<file path="src/rtl/mem_stage.sv">
// ---------------------------------------------------------------------------
// mem_stage
//
// Memory-access stage of the scalar pipeline. It sits behind the EX/MEM
// register, performs loads and stores over a variable-latency req/ack data
// memory port, stalls the upstream pipeline while an access is outstanding,
// and holds the MEM/WB pipeline register that feeds writeback.
//
// All state updates happen on the falling edge of CLK. CLR is asynchronous
// and active-high and clears every register, including the W bundle and the
// memory port latches.
//
// Ports
//   CLK, CLR                 clock (falling edge) / async reset
//   REG_WRITE_M              M-stage register-write enable
//   MEM_TO_REG_M             M-stage load select
//   MEM_WRITE_M              M-stage store select (wins over MEM_TO_REG_M)
//   ALU_OUT_M                address for memory ops, result for ALU ops
//   WRITE_DATA_M             store data
//   WRITE_REG_M              destination register
//   MEM_REQ/MEM_WE           registered request / store flag
//   MEM_ADDR/MEM_WDATA       latched address / store data, valid with MEM_REQ
//   MEM_ACK/MEM_RDATA        completion strobe / load data (ACCESS only)
//   STALL_M                  freeze F/D/E and the EX/MEM register
//   REG_WRITE_W, MEM_TO_REG_W, ALU_OUT_W, READ_DATA_W, WRITE_REG_W
//                            W-stage bundle
//   ERR                      sticky access-timeout flag
// ---------------------------------------------------------------------------
module mem_stage #(
    parameter int WIDTH   = 32,
    parameter int REG_W   = 5,
    parameter int TIMEOUT = 16
) (
    input  logic             CLK,
    input  logic             CLR,
    input  logic             REG_WRITE_M,
    input  logic             MEM_TO_REG_M,
    input  logic             MEM_WRITE_M,
    input  logic [WIDTH-1:0] ALU_OUT_M,
    input  logic [WIDTH-1:0] WRITE_DATA_M,
    input  logic [REG_W-1:0] WRITE_REG_M,
    output logic             MEM_REQ,
    output logic             MEM_WE,
    output logic [WIDTH-1:0] MEM_ADDR,
    output logic [WIDTH-1:0] MEM_WDATA,
    input  logic             MEM_ACK,
    input  logic [WIDTH-1:0] MEM_RDATA,
    output logic             STALL_M,
    output logic             REG_WRITE_W,
    output logic             MEM_TO_REG_W,
    output logic [WIDTH-1:0] ALU_OUT_W,
    output logic [WIDTH-1:0] READ_DATA_W,
    output logic [REG_W-1:0] WRITE_REG_W,
    output logic             ERR
);

    // The counter only has to reach TIMEOUT-1.
    localparam int CNT_W = (TIMEOUT > 1) ? $clog2(TIMEOUT) : 1;
    localparam logic [CNT_W-1:0] CNT_LAST = CNT_W'(TIMEOUT - 1);

    typedef enum logic [1:0] {
        S_IDLE   = 2'd0,
        S_ACCESS = 2'd1,
        S_DONE   = 2'd2
    } state_t;

    state_t           state;
    state_t           state_n;

    logic [CNT_W-1:0] cnt;
    logic             aborted_p1;   // current op ended by timeout
    logic [WIDTH-1:0] rdata_p1;     // load data captured on ack

    logic             mem_op;
    logic             start_op;     // IDLE edge that launches a request
    logic             ack_take;     // ACCESS edge with ack present
    logic             tmo_hit;      // ACCESS edge that gives up
    logic             w_capture;    // W register takes the M bundle
    logic             w_abort;      // W capture of an aborted op

    // -----------------------------------------------------------------
    // State register
    // -----------------------------------------------------------------
    always_ff @(negedge CLK or posedge CLR) begin
        if (CLR) begin
            state <= S_IDLE;
        end else begin
            state <= state_n;
        end
    end

    // Next state and per-edge decisions. MEM_ACK only matters in ACCESS,
    // and an ack on the last permitted edge still counts as success.
    always_comb begin
        state_n   = state;
        mem_op    = MEM_TO_REG_M | MEM_WRITE_M;
        start_op  = 1'b0;
        ack_take  = 1'b0;
        tmo_hit   = 1'b0;
        w_capture = 1'b0;
        w_abort   = 1'b0;
        STALL_M   = 1'b0;

        case (state)
            S_IDLE: begin
                if (mem_op) begin
                    start_op = 1'b1;
                    state_n  = S_ACCESS;
                end else begin
                    w_capture = 1'b1;
                end
            end
            S_ACCESS: begin
                if (MEM_ACK) begin
                    ack_take = 1'b1;
                    state_n  = S_DONE;
                end else if (cnt == CNT_LAST) begin
                    tmo_hit = 1'b1;
                    state_n = S_DONE;
                end
            end
            S_DONE: begin
                w_capture = 1'b1;
                w_abort   = aborted_p1;
                state_n   = S_IDLE;
            end
            default: begin
                state_n = S_IDLE;
            end
        endcase

        // Released in DONE so the next instruction moves up on the same
        // edge that the W register takes the finished one.
        STALL_M = mem_op & (state != S_DONE);
    end

    // -----------------------------------------------------------------
    // Memory port, timeout counter and captured load data
    // -----------------------------------------------------------------
    always_ff @(negedge CLK or posedge CLR) begin
        if (CLR) begin
            MEM_REQ    <= 1'b0;
            MEM_WE     <= 1'b0;
            MEM_ADDR   <= '0;
            MEM_WDATA  <= '0;
            cnt        <= '0;
            aborted_p1 <= 1'b0;
            rdata_p1   <= '0;
            ERR        <= 1'b0;
        end else begin
            if (start_op) begin
                MEM_REQ    <= 1'b1;
                MEM_WE     <= MEM_WRITE_M;
                MEM_ADDR   <= ALU_OUT_M;
                MEM_WDATA  <= WRITE_DATA_M;
                cnt        <= '0;
                aborted_p1 <= 1'b0;
                rdata_p1   <= '0;
            end else if (ack_take) begin
                MEM_REQ  <= 1'b0;
                // Stores (including load+store, where the store wins)
                // never return data.
                rdata_p1 <= MEM_WE ? '0 : MEM_RDATA;
            end else if (tmo_hit) begin
                MEM_REQ    <= 1'b0;
                aborted_p1 <= 1'b1;
                ERR        <= 1'b1;
            end else if (state == S_ACCESS) begin
                cnt <= cnt + CNT_W'(1);
            end
        end
    end

    // -----------------------------------------------------------------
    // MEM/WB pipeline register
    // -----------------------------------------------------------------
    always_ff @(negedge CLK or posedge CLR) begin
        if (CLR) begin
            REG_WRITE_W  <= 1'b0;
            MEM_TO_REG_W <= 1'b0;
            ALU_OUT_W    <= '0;
            READ_DATA_W  <= '0;
            WRITE_REG_W  <= '0;
        end else if (w_capture) begin
            REG_WRITE_W  <= REG_WRITE_M & ~w_abort;
            MEM_TO_REG_W <= MEM_TO_REG_M;
            ALU_OUT_W    <= ALU_OUT_M;
            WRITE_REG_W  <= WRITE_REG_M;
            // Only a completed access in DONE carries read data.
            READ_DATA_W  <= ((state == S_DONE) && !aborted_p1) ? rdata_p1 : '0;
        end else begin
            // Bubble while an access launches or is outstanding.
            REG_WRITE_W  <= 1'b0;
            MEM_TO_REG_W <= 1'b0;
            ALU_OUT_W    <= '0;
            READ_DATA_W  <= '0;
            WRITE_REG_W  <= '0;
        end
    end

endmodule

</file>
<file path="config.mk">
export PLATFORM = asap7
export DESIGN_NAME = mem_stage
export DESIGN_NICKNAME = d
export VERILOG_FILES = /design/src/rtl/mem_stage.sv
export SDC_FILE = /design/constraint.sdc
export NUM_CORES = 1
export LEC_CHECK = 0
export ABC_AREA = 1
export ABC_CLOCK_PERIOD_IN_PS = 862
export CORE_ASPECT_RATIO = 0.6
export CORE_MARGIN = 0.5
export CORE_UTILIZATION = 50
export CORNER = BC
export CTS_CLUSTER_DIAMETER = 8
export DETAILED_ROUTE_END_ITERATION = 8
export DONT_BUFFER_PORTS = 1
export PLACE_DENSITY = 0.68
export SLEW_MARGIN = 5
export SYNTH_ARGS = -nofsm -noshare
export SYNTH_HDL_FRONTEND = slang
export SYNTH_SLANG_ARGS = --single-unit
</file>
<file path="constraint.sdc">
# times in ps, capacitances in fF
create_clock -name CLK -period 862 [get_ports CLK]
set_clock_uncertainty 20 [all_clocks]
set_input_delay 43.1 -clock CLK [delete_from_list [all_inputs] [get_ports CLK]]
set_output_delay 43.1 -clock CLK [all_outputs]
set_load 3 [all_outputs]
</file>
<file path="asap7_excerpts/config.mk">
# From asap7/config.mk (excerpt)
# A value set with ?= is a default, which the design's own settings replace.
export DONT_USE_CELLS          = *x1p*_ASAP7* *xp*_ASAP7*
export DONT_USE_CELLS          += SDF* ICG*
export MIN_ROUTING_LAYER       ?= M2
export MIN_CLK_ROUTING_LAYER   ?= M4
export MAX_ROUTING_LAYER       ?= M7
</file>
<file path="asap7_excerpts/tech.lef">
# From asap7/lef/asap7_tech_1x_201209.lef (excerpt)
LAYER M2
  TYPE ROUTING ;
  DIRECTION HORIZONTAL ;
  WIDTH 0.018 ;
  PITCH 0.045 0.036 ;
END M2
LAYER M3
  TYPE ROUTING ;
  DIRECTION VERTICAL ;
  PITCH 0.036 ;
  WIDTH 0.018 ;
END M3
LAYER M4
  TYPE ROUTING ;
  DIRECTION HORIZONTAL ;
  PITCH 0.048 ;
  WIDTH 0.024 ;
END M4
LAYER M5
  TYPE ROUTING ;
  DIRECTION VERTICAL ;
  PITCH 0.048 ;
  WIDTH 0.024 ;
END M5
LAYER M6
  TYPE ROUTING ;
  DIRECTION HORIZONTAL ;
  PITCH 0.064 ;
  WIDTH 0.032 ;
END M6
LAYER M7
  TYPE ROUTING ;
  DIRECTION VERTICAL ;
  PITCH 0.064 ;
  WIDTH 0.032 ;
  TYPE ROUTING ;
  DIRECTION VERTICAL ;
END M7
# From asap7/lef/asap7sc7p5t_28_R_1x_220121a.lef (excerpt)
SITE asap7sc7p5t
  CLASS CORE ;
  SIZE 0.054 BY 0.270 ;
END asap7sc7p5t
</file>
<file path="asap7_excerpts/setRC.tcl">
# From asap7/setRC.tcl (excerpt)
# Resistance in kohm and capacitance in fF, per um of wire. Final timing uses extracted values instead.
set_layer_rc -layer M2 -resistance 4.62311E-02 -capacitance 1.84542E-01
set_layer_rc -layer M3 -resistance 3.63251E-02 -capacitance 1.53955E-01
set_layer_rc -layer M4 -resistance 2.03083E-02 -capacitance 1.89434E-01
set_layer_rc -layer M5 -resistance 1.93005E-02 -capacitance 1.71593E-01
set_layer_rc -layer M6 -resistance 1.18619E-02 -capacitance 1.76146E-01
set_layer_rc -layer M7 -resistance 1.25311E-02 -capacitance 1.47030E-01
set_wire_rc -signal -resistance 3.23151E-02 -capacitance 1.73323E-01
set_wire_rc -clock -resistance 5.13971E-02 -capacitance 1.44549E-01
</file>
<file path="asap7_excerpts/cells.lib">
/* Excerpt of the cell library that the flow read, with its values unchanged. Cells: for some kinds
   of gate, the type with the most instances after synthesis of run 1. The tables are samples, cut
   to their first index points. All files have the units and conditions of the first. Other cells,
   attributes and tables are omitted. */
/* asap7/lib/NLDM/asap7sc7p5t_INVBUF_RVT_FF_nldm_220122.lib.gz */
library (asap7sc7p5t_INVBUF_RVT_FF_nldm_211120) {
  delay_model : table_lookup;
  capacitive_load_unit (1,ff);
  leakage_power_unit : "1pW";
  time_unit : "1ps";
  voltage_unit : "1V";
  input_threshold_pct_fall : 50;
  input_threshold_pct_rise : 50;
  nom_temperature : 0;
  nom_voltage : 0.77;
  output_threshold_pct_fall : 50;
  output_threshold_pct_rise : 50;
  slew_lower_threshold_pct_fall : 10;
  slew_lower_threshold_pct_rise : 10;
  slew_upper_threshold_pct_fall : 90;
  slew_upper_threshold_pct_rise : 90;
  operating_conditions (PVT_0P77V_0C) {
    process : 1;
    temperature : 0;
    voltage : 0.77;
  }
  cell (INVx1_ASAP7_75t_R) {
    area : 0.04374;
    leakage_power () {
      value : 32.6162;
    }
    pin (Y) {
      direction : output;
      function : "!A";
    }
    pin (A) {
      direction : input;
      capacitance : 0.683716;
    }
  }
}
/* asap7/lib/NLDM/asap7sc7p5t_SIMPLE_RVT_FF_nldm_211120.lib.gz */
library (asap7sc7p5t_SIMPLE_RVT_FF_nldm_250407) {
  power_lut_template (power_template_7x7) {
    variable_1 : input_transition_time;
    variable_2 : total_output_net_capacitance;
  }
  cell (NOR2x1_ASAP7_75t_R) {
    area : 0.08748;
    cell_leakage_power : 45.8729;
    leakage_power () {
      value : 45.8729;
    }
    pin (Y) {
      direction : output;
      function : "(!A * !B)";
      internal_power () {
        related_pin : "B";
        rise_power (power_template_7x7) {
          index_1 ("5, 10, 20");
          index_2 ("0.72, 1.44, 2.88");
          values ( \
            "0.582777, 0.596245, 0.607077", \
            "0.567803, 0.578972, 0.593691", \
            "0.565157, 0.570824, 0.580211" \
          );
        }
      }
    }
    pin (A) {
      direction : input;
      capacitance : 1.08944;
    }
    pin (B) {
      direction : input;
      capacitance : 1.10419;
    }
  }
}
/* asap7/lib/NLDM/asap7sc7p5t_SEQ_RVT_FF_nldm_220123.lib */
library (asap7sc7p5t_SEQ_RVT_FF_nldm_220123) {
  power_lut_template (passive_power_template_7x1) {
    variable_1 : input_transition_time;
  }
  cell (DFFASRHQNx1_ASAP7_75t_R) {
    area : 0.37908;
    leakage_power () {
      value : 190.671;
    }
    pin (QN) {
      direction : output;
      function : "IQN";
    }
    pin (CLK) {
      direction : input;
      capacitance : 0.503152;
      internal_power () {
        when : "(!D * !RESETN * !SETN * !QN)";
        rise_power (passive_power_template_7x1) {
          index_1 ("5, 10, 20");
          values ( \
            "0.3345, 0.32966, 0.324972" \
          );
        }
      }
    }
    pin (D) {
      direction : input;
      capacitance : 0.623429;
    }
    pin (RESETN) {
      direction : input;
      capacitance : 0.802909;
    }
    pin (SETN) {
      direction : input;
      capacitance : 1.16446;
    }
    ff (IQN,IQNN) {
      clear : "!SETN";
      clocked_on : "CLK";
      next_state : "!D";
      preset : "!RESETN";
    }
  }
}
</file>
-- Use of the excerpt's cells after synthesis of run 1
- cells by type (library cell ; number ; total area (um^2)):
    DFFASRHQNx1 ; 177 ; 67.097
    INVx1 ; 144 ; 6.299
    NOR2x1 ; 102 ; 8.923
    other types (22) ; 274 ; 29.466
    all cells ; 697 ; 111.785

==> results of run 1 <==
==> flip-flops by register name (all words and copies together) (netlist names) <==
signal        flops
state             2
rdata_p1         32
cnt               4
ALU_OUT_W        32
MEM_REQ           1
MEM_TO_REG_W      1
MEM_WE            1
WRITE_REG_W       5
MEM_ADDR         32
READ_DATA_W      32
ERR               1
aborted_p1        1
MEM_WDATA        32
REG_WRITE_W       1
==> logic make-up (layout without fill, tap and decap cells) <==
family	Yosys count	count (layout)	synth area share, %
simple gates	198	198	17.5
buf+inv	183	360	9.63
flops	177	177	60.0
compound gates	137	137	12.7
other cells	1	177	0.0391
xor+xnor	1	1	0.143
==> where the power goes <==
part           leakage, nW  switching (mW)  internal [mW]  total [mW]
logic                 24.7           0.320          0.188       0.508
clock network         9.57           0.229          0.250       0.479
registers             19.5          0.0988          0.440       0.539
total                 53.7           0.648          0.878        1.53
==> worst register-to-register path, stage delays in order (launching register included) <==
cell	delay, ps
DFFASRHQNx1	70
INVx8	18
NAND3x2	8
BUFx3	46
AND2x2	77
AOI21x1	38
==> stage by stage <==
step                      setup slack [ps]  cells  cell area, µm²
after global routing                   133   1134             134
after floorplan                       34.4    873             119
after global placement                 188    926             118
after detailed placement               187    926             118
final                                  146   1134             134
after CTS                              143   1134             134
==> layout by cell type, fill, tap and decap left out <==
master and n:
BUFx12 1, NOR2x1 102, AO21x2 10, XOR2x2 1, AO21x1 55, INVx5 2
INVx3 2, BUFx10 16, OA21x2 2, BUFx24 5, NAND2x1 7, CKINVDCx6p67 5
AND3x1 4, BUFx3 4, DFFASRHQNx1 177, CKINVDCx10 1, AOI21x1 33, INVx8 1
BUFx4 1, NAND3x2 1, NAND2x2 2, OAI21x1 37, AND2x2 51, BUFx6f 3
NAND3x1 3, NOR3x1 2, NOR2x2 5, INVx1 319, AND2x4 21, TIEHIx1 177
==> routing by layer <==
metal / up-vias / track usage [%] / wire (µm)
M1: 2567 / - / -
M2: 3697 / 22.0 / 742
M3: 626 / 15.9 / 857
M4: 197 / 8.48 / 359
M5: 0 / 5.68 / 139
M6: 0 / 0 / 0
M7: - / 0 / 0
==> final timing paths <==
kind | from | to | depth (start not counted)
setup reg to reg | state[0]$_DFFE_NP0P_ | rdata_p1[7]$_DFFE_NP0P_ | 5
max in group asynchronous | CLR | rdata_p1[29]$_DFFE_NP0P_ | 2
hold reg to reg | rdata_p1[4]$_DFFE_NP0P_ | READ_DATA_W[4]$_DFF_NP0_ | 1
min in group asynchronous | CLR | READ_DATA_W[5]$_DFF_NP0_ | 1
hold / removal | rdata_p1[4]$_DFFE_NP0P_ | READ_DATA_W[4]$_DFF_NP0_ | 1
setup / recovery | MEM_WE$_DFFE_NP0P_ | MEM_WE | 1
==> layout make-up <==
class                   instances  share of cell area, %
multi-input cells             336                   25.2
inverters                     144                   4.79
tie cells                     177                   5.76
well taps                      84                   1.82
clock inverters               186                   7.53
clock buffers                  23                   4.31
flip-flops and latches        177                   50.0
repair buffers                  7                  0.586
==> results.cfg, run 1 <==
[setup_path]
setup.reg_to_reg.worst_slack_ps = 567
crit_required_ps = 799
worst-path-buf-inv = 1
worst_setup_path_start_kind = flop
critical_path_class = reg -> out
critPathCaptureType = primary output
timing.critical_path.cells = INVx1
worst_path_dominant_cell_family = flip-flops
critPathArrivalTime_ps = 653
critical-path-slowest-cell = DFFASRHQNx1
crit_path_max_incr_delay_ps = 102
timing.critical_path.fanout_max = 33

[detailed_routing]
drcViolationCount = 0
remaining_antenna_violation_count = 0
detail_route.iter0.violations = 94
routed_wl_um = 2100
viasPerCell = 6.25
avgRoutedWirePerCell_um = 1.85
route.vias.total = 7087
first_pass_iters = 3

[placed_design]
dp_hpwl_um = 1390
io_buffers = 0
finalWeightedCongestion = 0.544

[global_route]
track_usage_pct = 10.2
grt_pass1_vias = 7071
grt_start_max_net_pins = 72
first_pass_grt_wire_length_um = 3310
global_route.overflow_total = 0

[cells_and_area]
register_area_um2 = 67.1
design.final.nets = 1144
fin_util_pct = 61.6
drive_above_1_share_pct = 12.8
multi_input_comb_area_um2 = 33.9
antennaDiodeCount = 0
synthesis_to_layout_area_growth_pct = 20.1
num-fill-cells = 1153

[yosys]
synth_area_leaders = DFFASRHQNx1, NOR2x1, INVx1, AO21x1, AND2x2
synth.most_common_cell = DFFASRHQNx1
synthesis.area_per_instance_um2 = 0.160
fraction_of_registers_with_async_set_reset_pct = 100
ys.warnings.count = 1
post_synth_most_frequent_cells = DFFASRHQNx1, INVx1, NOR2x1
synth.ff_latch_count = 177
synth_ff_type = DFFASRHQNx1
netlist-cell-type-count = 25
synth_area_um2 = 112
synth_top_area_cell = DFFASRHQNx1
netlist_instances = 697
synth_seq_area_share_pct = 60.0
yosysTopAreaCellShare_pct = 60.0

[timing]
max_slew.worst_pin.slew_ps = 163
timing_hold_violations_final = 0
fin_hold_ws_ps = 17.8
grt_setup_unrepaired = no
fin_setup_tns_ps = 0
maxSlewViolCount = 0
max_slew_headroom_pct = 49.0
finalSetupViolCount = 0

[die]
die_width_um = 20.3
initial_core_util_pct = 51.3
die_area_um2 = 255
fp-row-count = 42
die_y_um = 12.6
boundaryPins = 246
floorplan.core_area_um2 = 218

[power]
power_mw = 1.53
worst_ir_drop_vdd_v = 0.00411
power_density_nw_per_um2 = 11400
p_leak_nw = 53.7

[cts]
cts_tree = built
num_clock_sinks = 177
ctsHoldBuffers = 0
cts_made_buffers = 17
root_buffer = BUFx4
clock_latency_ps = 74
clk_pin_slew_ps = 9
max-clock-path-buffers = 2
htree_levels = 4
cts_resized = 0
post-cts-setup-buffer-count = 0

[job]
maxCapViolations = 0

[hold_path]
hold_path_class = reg -> reg

[outcome]
run_status = finished clean
Note: power is estimated with default switching activity, not from simulation.
==> run 2: changes to the inputs <==
ABC_CLOCK_PERIOD_IN_PS = 595   (was 862)
PLACE_DENSITY = 0.7   (was 0.68)
clock period = 595 ps   (was 862 ps; I/O delays follow)
==> results.cfg, run 2 (synthesis results as in run 1) <==
[outcome]
run_status = finished clean

[cells_and_area]
num-fill-cells = 1133
most_used_cells_in_the_layout_excluding_fill_and_tap_cells = INVx1, DFFASRHQNx1, TIEHIx1
register_area_um2 = 67.1
synthesis_to_layout_area_growth_pct = 19.8
layout_commonest_cell = INVx1
design.final.nets = 1157
stdcell_count = 1147
multi_input_comb_area_um2 = 33.9
drive_above_1_share_pct = 13.8
antennaDiodeCount = 0

[global_route]
gr-usage-m4_pct = 8.08
track_usage_pct = 10.3
most_used_routing_layer_in_global_routing = M2
global_route.usage.m3_pct = 16.3
global_route.overflow_total = 0
grt_util_m2_pct = 22.0
grt_start_max_net_pins = 55
first_pass_grt_wire_length_um = 3330
grt_pass1_vias = 7256

[job]
maxCapViolations = 0

[placed_design]
finalWeightedCongestion = 0.567
dpl.cell_count = 939
io_buffers = 0
dp_hpwl_um = 1450

[die]
initial_core_util_pct = 51.3
die_y_um = 12.6
fp-row-count = 42
die_area_um2 = 255
boundaryPins = 246
floorplan.core_area_um2 = 218
die_width_um = 20.3

[timing]
max_slew_headroom_pct = 32.4
finalSetupViolCount = 0
timing_hold_violations_final = 0
grt_setup_unrepaired = no
max_slew.worst_pin.slew_ps = 216
fin_setup_tns_ps = 0
maxSlewViolCount = 0

[cts]
post-cts-setup-buffer-count = 0
num_clock_sinks = 177
cts_made_buffers = 17
cts_resized = 0
max-clock-path-buffers = 2
cts_tree = built
clock_latency_ps = 73
htree_levels = 4
clk_pin_slew_ps = 9
ctsHoldBuffers = 0
root_buffer = BUFx4

[setup_path]
path_common_cell = NOR2x2
critPathArrivalTime_ps = 493
critPathCaptureType = primary output
worst_setup_path_start_kind = flop
critical_path_class = reg -> out
r2r-start = state[0]$_DFFE_NP0P_
worst-path-buf-inv = 1
crit_path_max_incr_delay_ps = 70
crit_required_ps = 545
setup.worst_path.start = state[0]$_DFFE_NP0P_
critical-path-slowest-cell = DFFASRHQNx1
timing.critical_path.fanout_max = 6
timing.critical_path.cells = INVx8 > NOR2x2 > NOR2x2
worst_path_dominant_cell_family = flip-flops

[detailed_routing]
first_pass_iters = 3
detail_route.iter0.violations = 147
routed_wl_um = 2080
drcViolationCount = 0
route.vias.total = 7152
viasPerCell = 6.24
avgRoutedWirePerCell_um = 1.81
remaining_antenna_violation_count = 0

[hold_path]
hold_path_class = reg -> reg
worst_hold_startpoint = rdata_p1[19]$_DFFE_NP0P_

[power]
worst_ir_drop_vdd_v = 0.00612
p_leak_nw = 53.2
power_density_nw_per_um2 = 15900
run 2: per-layer routing:
layer	share of wire, %	wire length [µm]
M7	0	0
M2	34	714
M4	17	357
M6	0	0
M5	5.8	121
M3	43	886
run 2: area by class of cell:
type / instances / area share, %
clock buffer: 20 / 3.19
clock inverter: 189 / 7.40
inverter: 144 / 4.80
multi-input combinational: 336 / 25.3
sequential: 177 / 50.1
tap: 84 / 1.83
tie: 177 / 5.78
timing repair buffer: 20 / 1.57
run 2: worst reg2reg max path, delay by kind of cell, from the launching register on:
kind | cells | stage delay, ps
AND/OR/NAND/NOR | 3 | 102
flip-flops | 1 | 70
buffers and inverters | 1 | 31
AO/OA/AOI/OAI | 1 | 15
run 2: path summary, 6_finish.rpt:
| kind | cells past startpoint | to | slack, ps |
|---|---|---|---|
| worst max register to register | 5 | MEM_WDATA[15]$_DFFE_NP0P_ | 338 |
| worst max-delay path | 3 | STALL_M | 52 |
| worst min register to register | 1 | READ_DATA_W[19]$_DFF_NP0_ | 15 |
| worst min-delay path | 1 | READ_DATA_W[19]$_DFF_NP0_ | 15 |
| min in group asynchronous | 1 | rdata_p1[17]$_DFFE_NP0P_ | 232 |
| max in group asynchronous | 2 | READ_DATA_W[18]$_DFF_NP0_ | 198 |
run 2: report_power, final:
part | internal, mW | total (mW) | switching, mW
logic | 0.277 | 0.755 | 0.478
registers | 0.638 | 0.768 | 0.130
clock network | 0.283 | 0.603 | 0.320
total | 1.20 | 2.13 | 0.928
run 2: stage by stage:
stage	utilization (%)	setup WS (ps)	cell area (µm²)	hold WS [ps]	power, mW
CTS	61.4	47.8	134	16.8	2.13
global route	61.4	42.0	134	18.4	2.22
floorplan	-	85.9	119	15.9	1.59
detailed placement	54.9	106	120	19.3	1.62
finish	61.4	52.1	134	15.3	2.13
global placement	54.9	108	120	17.4	1.61
==> run 3: changes to the inputs <==
CELL_PAD_IN_SITES_DETAIL_PLACEMENT = 1   (was default)
CELL_PAD_IN_SITES_GLOBAL_PLACEMENT = 1   (was default)
CORE_UTILIZATION = 45   (was 50)
PLACE_DENSITY = default   (was 0.7)
PLACE_DENSITY_LB_ADDON = 0.1   (was default)
==> results.cfg, run 3 (synthesis results as in run 1) <==
[hold_path]
hold_path_class = reg -> reg
min_delay_path_depth = 1
worst_hold_startpoint = ERR$_DFFE_NP0P_
worst_hold_path.endpoint = ERR$_DFFE_NP0P_

[cells_and_area]
most_used_cells_in_the_layout_excluding_fill_and_tap_cells = INVx1, DFFASRHQNx1, TIEHIx1
layout_commonest_cell = INVx1
design.final.nets = 1150
design_area_um2 = 134
antennaDiodeCount = 0
fin_util_pct = 54.2
multi_input_comb_area_um2 = 33.9
drive_above_1_share_pct = 13.2
synthesis_to_layout_area_growth_pct = 19.6
num-fill-cells = 1732
register_area_um2 = 67.1

[setup_path]
crit_path_max_incr_delay_ps = 70
crit_required_ps = 545
critical_path_class = reg -> out
r2r-start = state[0]$_DFFE_NP0P_
reg2reg_to = MEM_ADDR[18]$_DFFE_NP0P_
timing.critical_path.fanout_max = 6
critPathCaptureType = primary output
path_common_cell = NOR2x2
rr_worst_depth = 5
setup.reg_to_reg.worst_slack_ps = 352
critPathArrivalTime_ps = 494
worst_setup_path_start_kind = flop
critical-path-slowest-cell = DFFASRHQNx1
timing.critical_path.cells = INVx8 > NOR2x2 > NOR2x2

[detailed_routing]
viasPerCell = 6.28
first_pass_iters = 4
detail_route.iter0.violations = 152
routed_wl_um = 2300
route.vias.total = 7196
drcViolationCount = 0
avgRoutedWirePerCell_um = 2.01
remaining_antenna_violation_count = 0

[die]
boundaryPins = 246
die_area_um2 = 282
die_y_um = 13.2
floorplan.core_area_um2 = 247
initial_core_util_pct = 45.3
fp-row-count = 45
die_width_um = 21.3

[placed_design]
finalWeightedCongestion = 0.544
dpl_cell_area_um2 = 119
dp_hpwl_um = 1580
io_buffers = 0

[cts]
max-clock-path-buffers = 2
post-cts-setup-buffer-count = 0
htree_levels = 4
num_clock_sinks = 177
cts_tree = built
clk_pin_slew_ps = 8
cts_resized = 0
clock_latency_ps = 73
root_buffer = BUFx4
ctsHoldBuffers = 0
cts_made_buffers = 17

[power]
power_density_nw_per_um2 = 16400
power_mw = 2.20
power.share.sequential_pct = 35.0
p_leak_nw = 54.1
power.share.combinational_pct = 34.2
clockPowerShare_pct = 30.8
switchingPower_mw = 0.926
internal_power_mw = 1.27
power_switching_share_pct = 42.1
worst_ir_drop_vdd_v = 0.00406

[job]
maxCapViolations = 0

[timing]
fin_setup_tns_ps = 0
grt_setup_unrepaired = no
max_slew.worst_pin.slew_ps = 165
fin_hold_ws_ps = 18.4
maxSlewViolCount = 0
timing_hold_violations_final = 0
finalSetupViolCount = 0
max_slew_headroom_pct = 48.4

[global_route]
grt_start_max_net_pins = 57
global_route.overflow_total = 0
grt_pass1_vias = 7594
track_usage_pct = 10.1
first_pass_grt_wire_length_um = 3580

[outcome]
run_status = finished clean
run 3: cell types whose count changed in the layout (fill, tap and decap cells not counted), sizes merged:
cell     delta
BUF         -2
CKINVDC     -5
run 3: final cells by class:
cell class                 count  share of cell area (%)
clock buffer                  25                    4.53
inverter                     144                    4.81
sequential                   177                    50.2
multi-input combinational    336                    25.4
timing repair buffer          13                    1.16
tap                           90                    1.96
clock inverter               184                    6.20
tie                          177                    5.79
run 3: power groups by stage:
stage / Sequential [mW] / Clock [mW] / Combinational [mW]
after floorplan: 0.749 / 0.0892 / 0.748
after CTS: 0.771 / 0.681 / 0.755
after global routing: 0.780 / 0.719 / 0.790
after detailed placement: 0.775 / 0.0892 / 0.753
after global placement: 0.771 / 0.0892 / 0.742
final: 0.770 / 0.676 / 0.751
run 3: how the worst max path moves through the flow:
| stage | slack [ps] | endpoint | from | cells after the start |
|---|---|---|---|---|
| 6_report | 51 | STALL_M | state[0]$_DFFE_NP0P_ | 3 |
| 5_1_grt | 43 | STALL_M | state[0]$_DFFE_NP0P_ | 3 |
| 4_1_cts | 50 | STALL_M | state[0]$_DFFE_NP0P_ | 3 |
| 3_5_place_dp | 110 | rdata_p1[21]$_DFFE_NP0P_ | MEM_TO_REG_M | 5 |
| 3_3_place_gp | 112 | rdata_p1[23]$_DFFE_NP0P_ | MEM_TO_REG_M | 5 |
| 2_1_floorplan | 86 | ALU_OUT_W[0]$_DFF_NP0_ | CLR | 1 |
run 3: per-stage QoR:
stage          worst slack, ps  std cells
2_1_floorplan             85.9        873
3_3_place_gp               112        938
3_5_place_dp               110        938
4_1_cts                   50.0       1146
5_1_grt                   43.1       1146
6_report                  51.5       1146
run 3: metal layers:
layer,vias up,track usage [%],part of all wire (%),wire length (µm)
M1,2579,-,-,-
M2,3782,19.6,34,782
M3,606,17.4,45,1030
M4,229,8.11,15,340
M5,0,5.76,6.6,153
M6,0,0,0,0
M7,-,0,0,0
run 3: critical path: cells and delay by family, from the launching register on:
kind	cells	cell delay, ps
flip-flops	1	70
AND/OR/NAND/NOR	2	34
buffers and inverters	1	17
